$ cat config.mk
export PLATFORM = ihp-sg13g2
export DESIGN_NAME = lane_gather
export DESIGN_NICKNAME = d
export VERILOG_FILES = /design/src/rtl/vae_pkg.sv /design/src/rtl/lane_gather.sv
export SDC_FILE = /design/constraint.sdc
export NUM_CORES = 1
export LEC_CHECK = 0
export BUFFER_PORTS_ARGS = -buffer_cell sg13g2_buf_4
export CORE_MARGIN = 20
export CORE_UTILIZATION = 46
export DETAILED_ROUTE_END_ITERATION = 8
export GPL_ROUTABILITY_DRIVEN = 1
export PLACE_DENSITY = 0.68
export SYNTH_ARGS = -nofsm -noshare
export SYNTH_HDL_FRONTEND = slang
export SYNTH_SLANG_ARGS = --single-unit
$ cat constraint.sdc
create_clock -name clk -period 1.3 [get_ports clk]
set_input_delay 0.13 -clock clk [delete_from_list [all_inputs] [get_ports clk]]
set_output_delay 0.13 -clock clk [all_outputs]
set_load 0.05 [all_outputs]
$ cat src/rtl/vae_pkg.sv
// vae_pkg: datapath sizes shared by the reduction tree and the lane gather front end.
`default_nettype none

package vae_pkg;

  localparam int DATA_WIDTH = 16;
  localparam int TREE_LANES = 8;
  localparam int LANE_IDX_W = $clog2(TREE_LANES);
  localparam int LANE_CNT_W = $clog2(TREE_LANES + 1);

  typedef logic [DATA_WIDTH-1:0] lane_t;
  typedef logic [LANE_IDX_W-1:0] lane_idx_t;
  typedef logic [LANE_CNT_W-1:0] lane_cnt_t;

endpackage

`default_nettype wire

$ cat src/rtl/lane_gather.sv
// lane_gather: packs a valid/ready word stream into LANES-wide zero-padded vectors for the tree adder.
// Revision 1.0
`default_nettype none

module lane_gather
  import vae_pkg::*;
#(
  parameter int WIDTH = DATA_WIDTH,
  parameter int LANES = TREE_LANES
) (
  input  logic                         clk,
  input  logic                         rst,
  input  logic [WIDTH-1:0]             s_data,
  input  logic                         s_valid,
  input  logic                         s_last,
  output logic                         s_ready,
  output logic [LANES*WIDTH-1:0]       m_data,
  output logic [$clog2(LANES+1)-1:0]   m_count,
  output logic                         m_last,
  output logic                         m_valid,
  input  logic                         m_ready
);

  localparam int IW = $clog2(LANES);
  localparam int CW = $clog2(LANES + 1);

  logic [LANES*WIDTH-1:0] fbuf_q, fbuf_d;
  logic [IW-1:0]          idx_q, idx_d;
  logic                   fdone_q, fdone_d;
  logic [CW-1:0]          fcnt_q, fcnt_d;
  logic                   flast_q, flast_d;

  logic [LANES*WIDTH-1:0] obuf_q;
  logic [CW-1:0]          ocnt_q;
  logic                   olast_q;
  logic                   ovalid_q;

  logic          w_accept;
  logic          w_xfer;
  logic [IW-1:0] w_lane;

  assign w_xfer   = fdone_q & (~ovalid_q | m_ready);
  // Ready comes only from registered state and m_ready, never from s_valid.
  assign s_ready  = ~fdone_q | w_xfer;
  assign w_accept = s_valid & s_ready;
  assign w_lane   = w_xfer ? '0 : idx_q;

  always_comb begin
    fbuf_d  = fbuf_q;
    idx_d   = idx_q;
    fdone_d = fdone_q;
    fcnt_d  = fcnt_q;
    flast_d = flast_q;
    if (w_xfer) begin
      fbuf_d  = '0;
      idx_d   = '0;
      fdone_d = 1'b0;
    end
    // A word accepted alongside a transfer lands in the freshly cleared lane 0.
    if (w_accept) begin
      fbuf_d[w_lane*WIDTH +: WIDTH] = s_data;
      if (s_last || (w_lane == IW'(LANES - 1))) begin
        fdone_d = 1'b1;
        fcnt_d  = CW'(w_lane) + CW'(1);
        flast_d = s_last;
      end else begin
        idx_d = w_lane + IW'(1);
      end
    end
  end

  always_ff @(posedge clk) begin
    if (rst) begin
      fbuf_q  <= '0;
      idx_q   <= '0;
      fdone_q <= 1'b0;
      fcnt_q  <= '0;
      flast_q <= 1'b0;
    end else begin
      fbuf_q  <= fbuf_d;
      idx_q   <= idx_d;
      fdone_q <= fdone_d;
      fcnt_q  <= fcnt_d;
      flast_q <= flast_d;
    end
  end

  always_ff @(posedge clk) begin
    if (rst) begin
      obuf_q   <= '0;
      ocnt_q   <= '0;
      olast_q  <= 1'b0;
      ovalid_q <= 1'b0;
    end else if (w_xfer) begin
      obuf_q   <= fbuf_q;
      ocnt_q   <= fcnt_q;
      olast_q  <= flast_q;
      ovalid_q <= 1'b1;
    end else if (ovalid_q && m_ready) begin
      ovalid_q <= 1'b0;
    end
  end

  assign m_data  = obuf_q;
  assign m_count = ocnt_q;
  assign m_last  = olast_q;
  assign m_valid = ovalid_q;

endmodule

`default_nettype wire
==> implementation parameters, run 1 <==
Parameter                              Value

Clock network
  Number of buffers on the longest clock path    3
  Worst skew pair latency    0.31 ns
  Clock root buffer    sg13g2_buf_8
  CTS tree    built
  # clock sinks    ~270
  Clock transition at the registers of the reported paths    0.03 ns
  Clock buffer count from CTS    43
  CTS H-tree lvls    3

Die
  Number of top-level design ports    156
  Row Count    56
  Standard cell core area    45600 um^2
  Height of the die    256 um
  Taps Inserted    0
  Starting Density    47.0%
  Total Die Area    65400 um^2
  Die span in x    256 um

Drt
  Metal4 Wirelength    1310 um
  DRT iter0 DRCs    slightly above 600
  Via total after detailed routing    9829
  Metal3 Routed Length    21500 um
  Routed WL per cell    26.2 um
  Metal2 routed wirelength after detailed routing    23100 um
  Number of nets still failing antenna checks after routing    0
  Post-Route WL    45900 um
  Vias per inst    5.61
  TritonRoute pass-1 iters    5
  Remaining design rule violation count    0
  Top Metal Used    Metal5

Worst hold path
  Worst Hold Path Cells    2
  Worst Min Path Start    rst
  Endpoint, Worst Hold    m_data[79]
  Type of the most critical hold path    primary input to register

Global route
  Initial antenna violation count    0
  Via count of the first global-routing pass    10.2k
  Pin count of the biggest net entering global routing    9
  First-pass GRT wire length    71000 um
  Total global routing track utilization    9.25%
  Total grt overflow    0

STA
  Worst clock skew    0.0128 ns
  RSZ-0062 raised after global routing    yes
  Count of endpoints failing setup in the final report    0
  Max-fanout violation count    0
  Number of max-slew violations in the final report    0
  Accumulated negative setup slack    0 ns
  Number of hold violations in the final report    0
  Tmin final    1.24 ns
  Tightest slew margin relative to the limit    89.7%
  Period Utilization, post-route    95.0%
  Fmax achieved    810 MHz
  Worst-Margin Slew    0.259 ns

Synthesis
  Cell count after synthesis    ~1.2k
  Portion of the post-synthesis area used by sequential elements    62.0%
  Largest area contributor in the netlist    sg13g2_dfrbpq_1
  Register bit count reported by yosys    271
  Total standard cell area after synthesis    21400 um^2
  Avg Synthesized Cell Area    between 15 and 20 um^2
  Ys flop type    sg13g2_dfrbpq_1
  Cell types occupying the most area after synthesis    sg13g2_dfrbpq_1 62%, sg13g2_nand2_1 10%, sg13g2_a21oi_1 7.3%, sg13g2_nand4_1 5.5%, sg13g2_o21ai_1 4.9%
  Synthesis Warnings    1
  Unique cell type count in the Yosys netlist    30
  Share of the synthesized area in the top cell type    about three fifths

Power
  Pwr per Cell Area    between 600 and 700 nW/um^2
  Leakage power of the design    roughly 1300 nW
  Worst vdd rail ir drop    0.00861 V
  Post-layout power    19.6 mW

Critical path
  Crit path depth    6
  Crit-path max cell delay    around 0.25 ns
  Startpoint of the most critical register-to-register path    fdone_q
  Sequence of cells on the critical path    nor2_2 -> nand4_1 -> buf_2 -> nand2b_1 -> buf_1 -> o21ai_1
  Reg-to-reg setup timing slack    0.06 ns
  Cell count of the worst reg-to-reg path    6
  Reg-to-Reg End    fbuf_q[41]
  Sort of element at the end of the critical path    register
  Critical path's slowest cell    sg13g2_dfrbpq_1
  Max FO, Critical Path    8
  Critical Path Start    fdone_q
  Worst Setup Start Kind    register
  Critical path class    register to register
  Kind of cell with the highest combined delay on the critical path    simple AND/OR/NAND/NOR gates
  Worst Path Arrival    around 1.4 ns
  Critical path required time    ~1.5 ns
  Worst path bufs/invs    2

Placed design
  Detail Placement HPWL    35100 um
  Buffers on Ports    155
  Placer's final routability congestion estimate    roughly 0.54

Run
  Number of violations of the max-capacitance limit    0

Finish
  Total inserted antenna cells    0
  Share of post-route cells with drive strength above 1    16.8%
  Area grow syn2layout    33.1%
  NumNets Final    1767

Outcome
  Result of the run    finished, final reports clean
[worst reg2reg max path, stage delays in order, from the launching register on]
cell and delay [ns]:
sg13g2_dfrbpq_1 0.25, sg13g2_nor2_2 0.12, sg13g2_nand4_1 0.15, sg13g2_buf_2 0.15, sg13g2_nand2b_1 0.13, sg13g2_buf_1 0.15
sg13g2_o21ai_1 0.13
[per-stage QoR]
step	worst slack, ns	utilization [%]	std cells	hold slack [ns]	area, um^2
floorplan	0.0652	-	1452	0.236	23400
global placement	0.104	57.5	1686	0.280	26200
detailed placement	0.0440	57.5	1687	0.283	26200
CTS	0.0296	62.2	1743	0.000480	28400
global route	-0.00176	62.5	1751	0.00137	28500
finish	0.0647	62.5	1751	0.0171	28500
[sequential cells by signal, summed over array words and instances (netlist names)]
register,flops
m_valid,1
fdone_q,1
m_last,1
m_data,128
fbuf_q,128
m_count,4
flast_q,1
idx_q,3
fcnt_q,4
[synth_stat cells, types with 3 or more instances]
library cell	instances
sg13g2_a21o_1	16
sg13g2_a21oi_1	172
sg13g2_buf_1	50
sg13g2_buf_2	54
sg13g2_buf_4	13
sg13g2_buf_8	4
sg13g2_dfrbpq_1	271
sg13g2_inv_1	3
sg13g2_nand2_1	294
sg13g2_nand2_2	11
sg13g2_nand2b_1	6
sg13g2_nand3_1	40
sg13g2_nand4_1	108
sg13g2_nor2_1	5
sg13g2_o21ai_1	116
[layout by cell type (no fill, tap or decap), types with 2 or more instances in the layout]
cell                  count
sg13g2_a21o_1            16
sg13g2_a21oi_1          172
sg13g2_and3_1             2
sg13g2_buf_1            136
sg13g2_buf_16            40
sg13g2_buf_2             45
sg13g2_buf_4            168
sg13g2_buf_8             24
sg13g2_dfrbpq_1         271
sg13g2_dlygate4sd3_1      8
sg13g2_inv_1              4
sg13g2_nand2_1          294
sg13g2_nand2_2           11
sg13g2_nand2b_1           5
sg13g2_nand2b_2           2
sg13g2_nand3_1           40
sg13g2_nand4_1          108
sg13g2_nor2_1             4
sg13g2_nor2_2             2
sg13g2_nor2b_1            2
sg13g2_o21ai_1          116
sg13g2_tiehi            271
sg13g2_xnor2_1            2
[repair_timing]
action                                  4_1_cts  5_1_grt
setup buffers                                 0        6
endpoints found under the setup margin        0       56
endpoints found under the hold margin         8        2
hold buffers                                  6        2
resized for setup                             0       12
[layout make-up]
class / count / area [um^2]
Clock buffer: 49 / 2030
Tie cell: 271 / 1970
Sequential cell: 271 / 13300
Fill cell: 2285 / 17100
Timing Repair Buffer: 372 / 4320
Multi-Input combinational cell: 783 / 6890
Inverter: 4 / 27.2
Clock inverter: 1 / 5.44
[how the worst max path moves through the flow]
| stage | slack (ns) | end |
|---|---|---|
| finish | 0.06 | fbuf_q[41] |
| detailed placement | 0.04 | m_last |
| floorplan | 0.07 | fbuf_q[15] |
| global route | -0.002 | m_data[58] |
| CTS | 0.03 | m_last |
| global placement | 0.10 | fbuf_q[113] |
[logic make-up after synthesis]
kind of cell | count (synthesis) | share of synthesized area [%]
AOI/OAI and AO/OA | 306 | 13.3
xor gates and xnor gates | 2 | 0.136
buffers and inverters | 127 | 5.85
DFF | 271 | 62.0
other | 1 | 0.0339
and+or+nand+nor | 475 | 18.7
[where the power goes]
part	switching [mW]	internal (mW)	total (mW)
clock	2.50	4.96	7.46
sequential	0.0213	11.4	11.4
combinational	0.485	0.221	0.706
total	3.01	16.5	19.6
[layer usage]
layer | global-route usage [%] | up-vias
Metal1 | - | 5177
Metal4 | 0.100 | 6
Metal2 | 22.1 | 4453
Metal3 | 15.5 | 193
Metal5 | 0 | -
Note: power is estimated with default switching activity, not from simulation.
==> run 2, diff against run 1 <==
--- a/config.mk
+++ b/config.mk
@@ -6,11 +6,14 @@
 export NUM_CORES = 1
 export LEC_CHECK = 0
 export BUFFER_PORTS_ARGS = -buffer_cell sg13g2_buf_4
+export CELL_PAD_IN_SITES_DETAIL_PLACEMENT = 0
+export CELL_PAD_IN_SITES_GLOBAL_PLACEMENT = 1
 export CORE_MARGIN = 20
-export CORE_UTILIZATION = 46
+export CORE_UTILIZATION = 47
 export DETAILED_ROUTE_END_ITERATION = 8
 export GPL_ROUTABILITY_DRIVEN = 1
-export PLACE_DENSITY = 0.68
+export PLACE_DENSITY_LB_ADDON = 0.1
+export SLEW_MARGIN = 20
 export SYNTH_ARGS = -nofsm -noshare
 export SYNTH_HDL_FRONTEND = slang
 export SYNTH_SLANG_ARGS = --single-unit
==> run 2 against run 1 <==
  * Wire length is 0.52% higher
  * Largest cell class unchanged
  * Highest routed layer is now Metal4
  * First-iteration DRC count shrank 25%
  * Final cell count rose by 0.91%
==> implementation parameters, run 2 (synthesis gave the netlist of run 1 again) <==
Parameter                              Value

Drt
  Remaining design rule violation count    0
  TritonRoute pass-1 iters    4
  Routed WL per cell    26.1 um
  Number of nets still failing antenna checks after routing    0
  Post-Route WL    46200 um
  DRT iter0 DRCs    about 460
  Via total after detailed routing    9848
  Vias per inst    5.57

Die
  Number of top-level design ports    around 160
  Total Die Area    64300 um^2
  Starting Density    48.3%
  Die span in x    253 um
  Row Count    55
  Height of the die    approximately 250 um
  Standard cell core area    approximately 44000 um^2
  Taps Inserted    0

Critical path
  Crit-path max cell delay    0.20 ns
  Critical path required time    1.47 ns
  Max FO, Critical Path    8
  Worst path bufs/invs    4
  Worst Path Arrival    approximately 1.4 ns
  Sequence of cells on the critical path    nand2b_1 -> buf_1 -> a22oi_1 -> buf_4 -> buf_8 -> nand2_1 -> buf_1 -> o21ai_1
  Most common cell type on the critical path    sg13g2_buf_1
  Kind of cell with the highest combined delay on the critical path    buffers and inverters
  Worst Setup Start Kind    register
  Sort of element at the end of the critical path    register
  Reg-to-reg setup timing slack    0.07 ns
  Critical path class    register to register
  Critical path's slowest cell    sg13g2_dfrbpq_1

STA
  Worst-Margin Slew    0.213 ns
  Number of hold violations in the final report    0
  Max-fanout violation count    0
  Period Utilization, post-route    94.5%
  Fmax achieved    814 MHz
  Worst clock skew    a little under 0.01 ns
  Tightest slew margin relative to the limit    between 90 and 100%
  Number of max-slew violations in the final report    0
  Tmin final    1.23 ns
  Count of endpoints failing setup in the final report    0
  Worst-case hold slack    0.0213 ns
  Final worst setup slack    0.0711 ns

Power
  Post-layout power    19.6 mW
  Worst vdd rail ir drop    between 0.03 and 0.04 V
  Leakage power of the design    1150 nW
  Pwr per Cell Area    682 nW/um^2

Placed design
  Number of cells in the design after placement    around 1.7k
  Worst slack, placed    -0.329 ns
  Placer's final routability congestion estimate    0.520
  Buffers on Ports    roughly 160
  Detail Placement HPWL    35900 um

Global route
  Initial antenna violation count    0
  Total grt overflow    0
  Pin count of the biggest net entering global routing    9
  Via count of the first global-routing pass    10.3k
  First-pass GRT wire length    about 70000 um
  Total global routing track utilization    a little under a tenth

Clock network
  Number of buffers on the longest clock path    3
  Clock buffer count from CTS    43
  CTS tree    built
  Clock transition at the registers of the reported paths    roughly 0.030 ns
  CTS H-tree lvls    3
  Worst skew pair latency    0.31 ns
  Clock root buffer    sg13g2_buf_8
  # clock sinks    271

Finish
  Area grow syn2layout    33.9%
  Most common cell after layout, fill and taps aside    sg13g2_nand2_1
  NumNets Final    between 1.5k and 2k
  Total inserted antenna cells    0
  Share of post-route cells with drive strength above 1    16.3%
  Final design utilization    between 60% and 70%
  Commonest non-fill, non-tap cells in the layout    293 x sg13g2_nand2_1, 271 x sg13g2_tiehi, 270 x sg13g2_dfrbpq_1, 172 x sg13g2_a21oi_1, 165 x sg13g2_buf_4
  Layout Cells excl Fill    approximately 1.8k

Run
  Number of violations of the max-capacitance limit    0

Worst hold path
  Type of the most critical hold path    primary input to register

Outcome
  Result of the run    finished, final reports clean
run 2: path summary, 6_finish.rpt:
path         startpoint          end  depth (start not counted)
max             m_valid  fbuf_q[114]                          8
min           s_data[7]   fbuf_q[71]                          3
max reg2reg     m_valid  fbuf_q[114]                          8
min reg2reg  fbuf_q[36]   fbuf_q[36]                          2
run 2: power breakdown:
part	internal, mW	switching, mW
clock	4.96	2.50
sequential	11.4	0.0224
combinational	0.238	0.487
run 2: through the flow:
| stage | area [um^2] | setup TNS (ns) |
|---|---|---|
| after global placement | 26300 | 0 |
| after CTS | 28500 | 0 |
| after detailed placement | 26300 | -2.43 |
| final | 28700 | 0 |
| after global routing | 28700 | -0.208 |
| after floorplan | 23400 | 0 |
run 2: per-layer routing:
metal   routed length (um)  vias up  global-route usage (%)
Metal5                   0        -                       0
Metal4                1010        0                   0.208
Metal2               23600     4431                    22.1
Metal3               21600      197                    15.9
Metal1                   -     5220                       -
run 2: tightest hold or removal path: stages:
cell	delay, ns
sg13g2_buf_4	0.07
sg13g2_nand2_1	0.04
sg13g2_a21oi_1	0.05
run 2: timing repair:
item                       in CTS  in global routing
hold endpoints to repair        9                  4
gates resized for setup         4                  9
setup buffers                   0                 10
pin swaps                       0                  3
setup endpoints to repair      12                 74
hold buffers                    7                  4
run 2: final cells by class:
class / count / area (um^2)
inverter: 4 / 27.2
clock buffer: 49 / 2030
sequential: 271 / 13300
tie: 271 / 1970
clock inverter: 1 / 5.44
multi-input combinational: 783 / 6890
fill: 2247 / 15600
timing repair buffer: 388 / 4490
==> run 3, diff against run 2 <==
--- a/config.mk
+++ b/config.mk
@@ -9,7 +9,7 @@
 export CELL_PAD_IN_SITES_DETAIL_PLACEMENT = 0
 export CELL_PAD_IN_SITES_GLOBAL_PLACEMENT = 1
 export CORE_MARGIN = 20
-export CORE_UTILIZATION = 47
+export CORE_UTILIZATION = 50
 export DETAILED_ROUTE_END_ITERATION = 8
 export GPL_ROUTABILITY_DRIVEN = 1
 export PLACE_DENSITY_LB_ADDON = 0.1
==> constraint.sdc (replaced) <==
create_clock -name clk -period 1.5 [get_ports clk]
set_input_delay 0.15 -clock clk [delete_from_list [all_inputs] [get_ports clk]]
set_output_delay 0.15 -clock clk [all_outputs]
set_load 0.05 [all_outputs]
==> run 3 against run 2 <==
  * Setup slack better by 0.11 ns
  * Hold slack better by 0.0091 ns
  * Power fell by 14%
  * Sequential power fell by 13%
  * Register-to-register slack gained 0.11 ns
  * Wire length down 2.9%
==> implementation parameters, run 3 (synthesis gave the netlist of run 1 again) <==
Parameter                              Value

Outcome
  Result of the run    finished, final reports clean

Finish
  Total inserted antenna cells    0
  Most common cell after layout, fill and taps aside    sg13g2_nand2_1
  Share of post-route cells with drive strength above 1    15.2%
  NumNets Final    ~1.7k
  Commonest non-fill, non-tap cells in the layout    294 x sg13g2_nand2_1, 271 x sg13g2_dfrbpq_1, 271 x sg13g2_tiehi, 172 x sg13g2_a21oi_1, 160 x sg13g2_buf_4
  Layout Cells excl Fill    1726
  Area grow syn2layout    31.0%
  Design Area, Final    between 20000 and 30000 um^2
  Final design utilization    66.6%
  Layout filler cell count    2044

Global route
  Pin count of the biggest net entering global routing    9
  First-pass GRT wire length    69100 um
  Initial antenna violation count    0
  Total global routing track utilization    9.60%
  Total grt overflow    0
  Via count of the first global-routing pass    9945

Critical path
  Critical path required time    between 1.5 and 2 ns
  Worst Setup Start Kind    register
  Critical path class    register to register
  Worst Path Arrival    1.50 ns
  Sort of element at the end of the critical path    register
  Max FO, Critical Path    8

STA
  Max-fanout violation count    0
  RSZ-0062 raised after global routing    no
  Worst clock skew    0.0123 ns
  Tmin final    1.32 ns
  Worst-Margin Slew    0.423 ns
  Tightest slew margin relative to the limit    83.1%
  Fmax achieved    756 MHz
  Number of max-slew violations in the final report    0
  Count of endpoints failing setup in the final report    0
  Accumulated negative setup slack    0 ns
  Number of hold violations in the final report    0
  Period Utilization, post-route    88.2%

Clock network
  Clock root buffer    sg13g2_buf_8
  CTS H-tree lvls    3
  Gates resized, CTS repair    0
  CTS tree    built
  Clock transition at the registers of the reported paths    0.03 ns
  Clock buffer count from CTS    43
  Worst skew pair latency    between 0.3 and 0.4 ns
  # clock sinks    271
  Number of setup buffers added after CTS    0
  Number of buffers on the longest clock path    3
  CTS Hold Buffers Added    0

Placed design
  Placer's final routability congestion estimate    between 0.5 and 0.6
  Post-DP Area    26000 um^2
  Number of cells in the design after placement    1676
  Buffers on Ports    155
  Detail Placement HPWL    34700 um

Power
  Leakage power of the design    roughly 1100 nW
  Post-layout power    16.9 mW
  Worst vdd rail ir drop    around 0.023 V
  Pwr per Cell Area    602 nW/um^2

Drt
  Vias per inst    5.59
  Routed WL per cell    ~26 um
  Via total after detailed routing    9649
  Post-Route WL    about 45000 um
  TritonRoute pass-1 iters    4
  DRT iter0 DRCs    approximately 490
  Remaining design rule violation count    0
  Number of nets still failing antenna checks after routing    0

Die
  Height of the die    between 200 and 250 um
  Total Die Area    between 60000 and 70000 um^2
  Starting Density    50.8%
  Standard cell core area    42100 um^2
  Die span in x    247 um
  Number of top-level design ports    156
  Taps Inserted    0
  Row Count    between 50 and 60

Worst hold path
  Type of the most critical hold path    primary input to register

Run
  Number of violations of the max-capacitance limit    0
run 3: cell count changes in the layout (fill, tap and decap cells not counted), sizes merged:
cell / change
buf: -30
dlygate4sd3: -11
run 3: routing by layer:
| metal | wire (um) | GRT usage [%] | vias to the layer above |
|---|---|---|---|
| Metal4 | 1360 | 0.271 | 2 |
| Metal3 | 20800 | 15.7 | 175 |
| Metal2 | 22700 | 23.3 | 4350 |
| Metal1 | - | - | 5122 |
| Metal5 | 4 | 0 | - |
run 3: final timing paths:
path              start    endpoint  slack, ns  depth (start not counted)
max            idx_q[0]   fbuf_q[9]       0.18                          7
min                 rst  m_data[96]       0.03                          2
max reg2reg    idx_q[0]   fbuf_q[9]       0.18                          7
min reg2reg  fbuf_q[99]  fbuf_q[99]       0.29                          2
run 3: worst max-delay path, stage by stage (launching register included):
cell	delay, ns
sg13g2_dfrbpq_1	0.21
sg13g2_buf_1	0.15
sg13g2_or3_1	0.18
sg13g2_o21ai_1	0.06
sg13g2_buf_1	0.20
sg13g2_buf_1	0.19
sg13g2_a21o_1	0.14
sg13g2_a21oi_1	0.06
run 3: layout make-up:
cell class / instances / area (um^2) / share of cell area [%]
sequential: 271 / 13300 / 47.3
timing repair buffer: 347 / 3880 / 13.8
tie: 271 / 1970 / 7.01
multi-input combinational: 783 / 6880 / 24.5
clock inverter: 1 / 5.44 / 0.0194
inverter: 4 / 27.2 / 0.0970
clock buffer: 49 / 2030 / 7.22
run 3: through the flow:
stage / hold WS [ns] / worst slack (ns)
final: 0.0304 / 0.178
after global routing: 0.00437 / 0.0608
after detailed placement: 0.285 / 0.212
after CTS: 0.00806 / 0.203
after floorplan: 0.256 / 0.265
after global placement: 0.279 / 0.240
run 3: power by group:
| part | switching [mW] | internal [mW] |
|---|---|---|
| clock | 2.16 | 4.30 |
| combinational | 0.405 | 0.154 |
| sequential | 0.0200 | 9.85 |
| total | 2.58 | 14.3 |
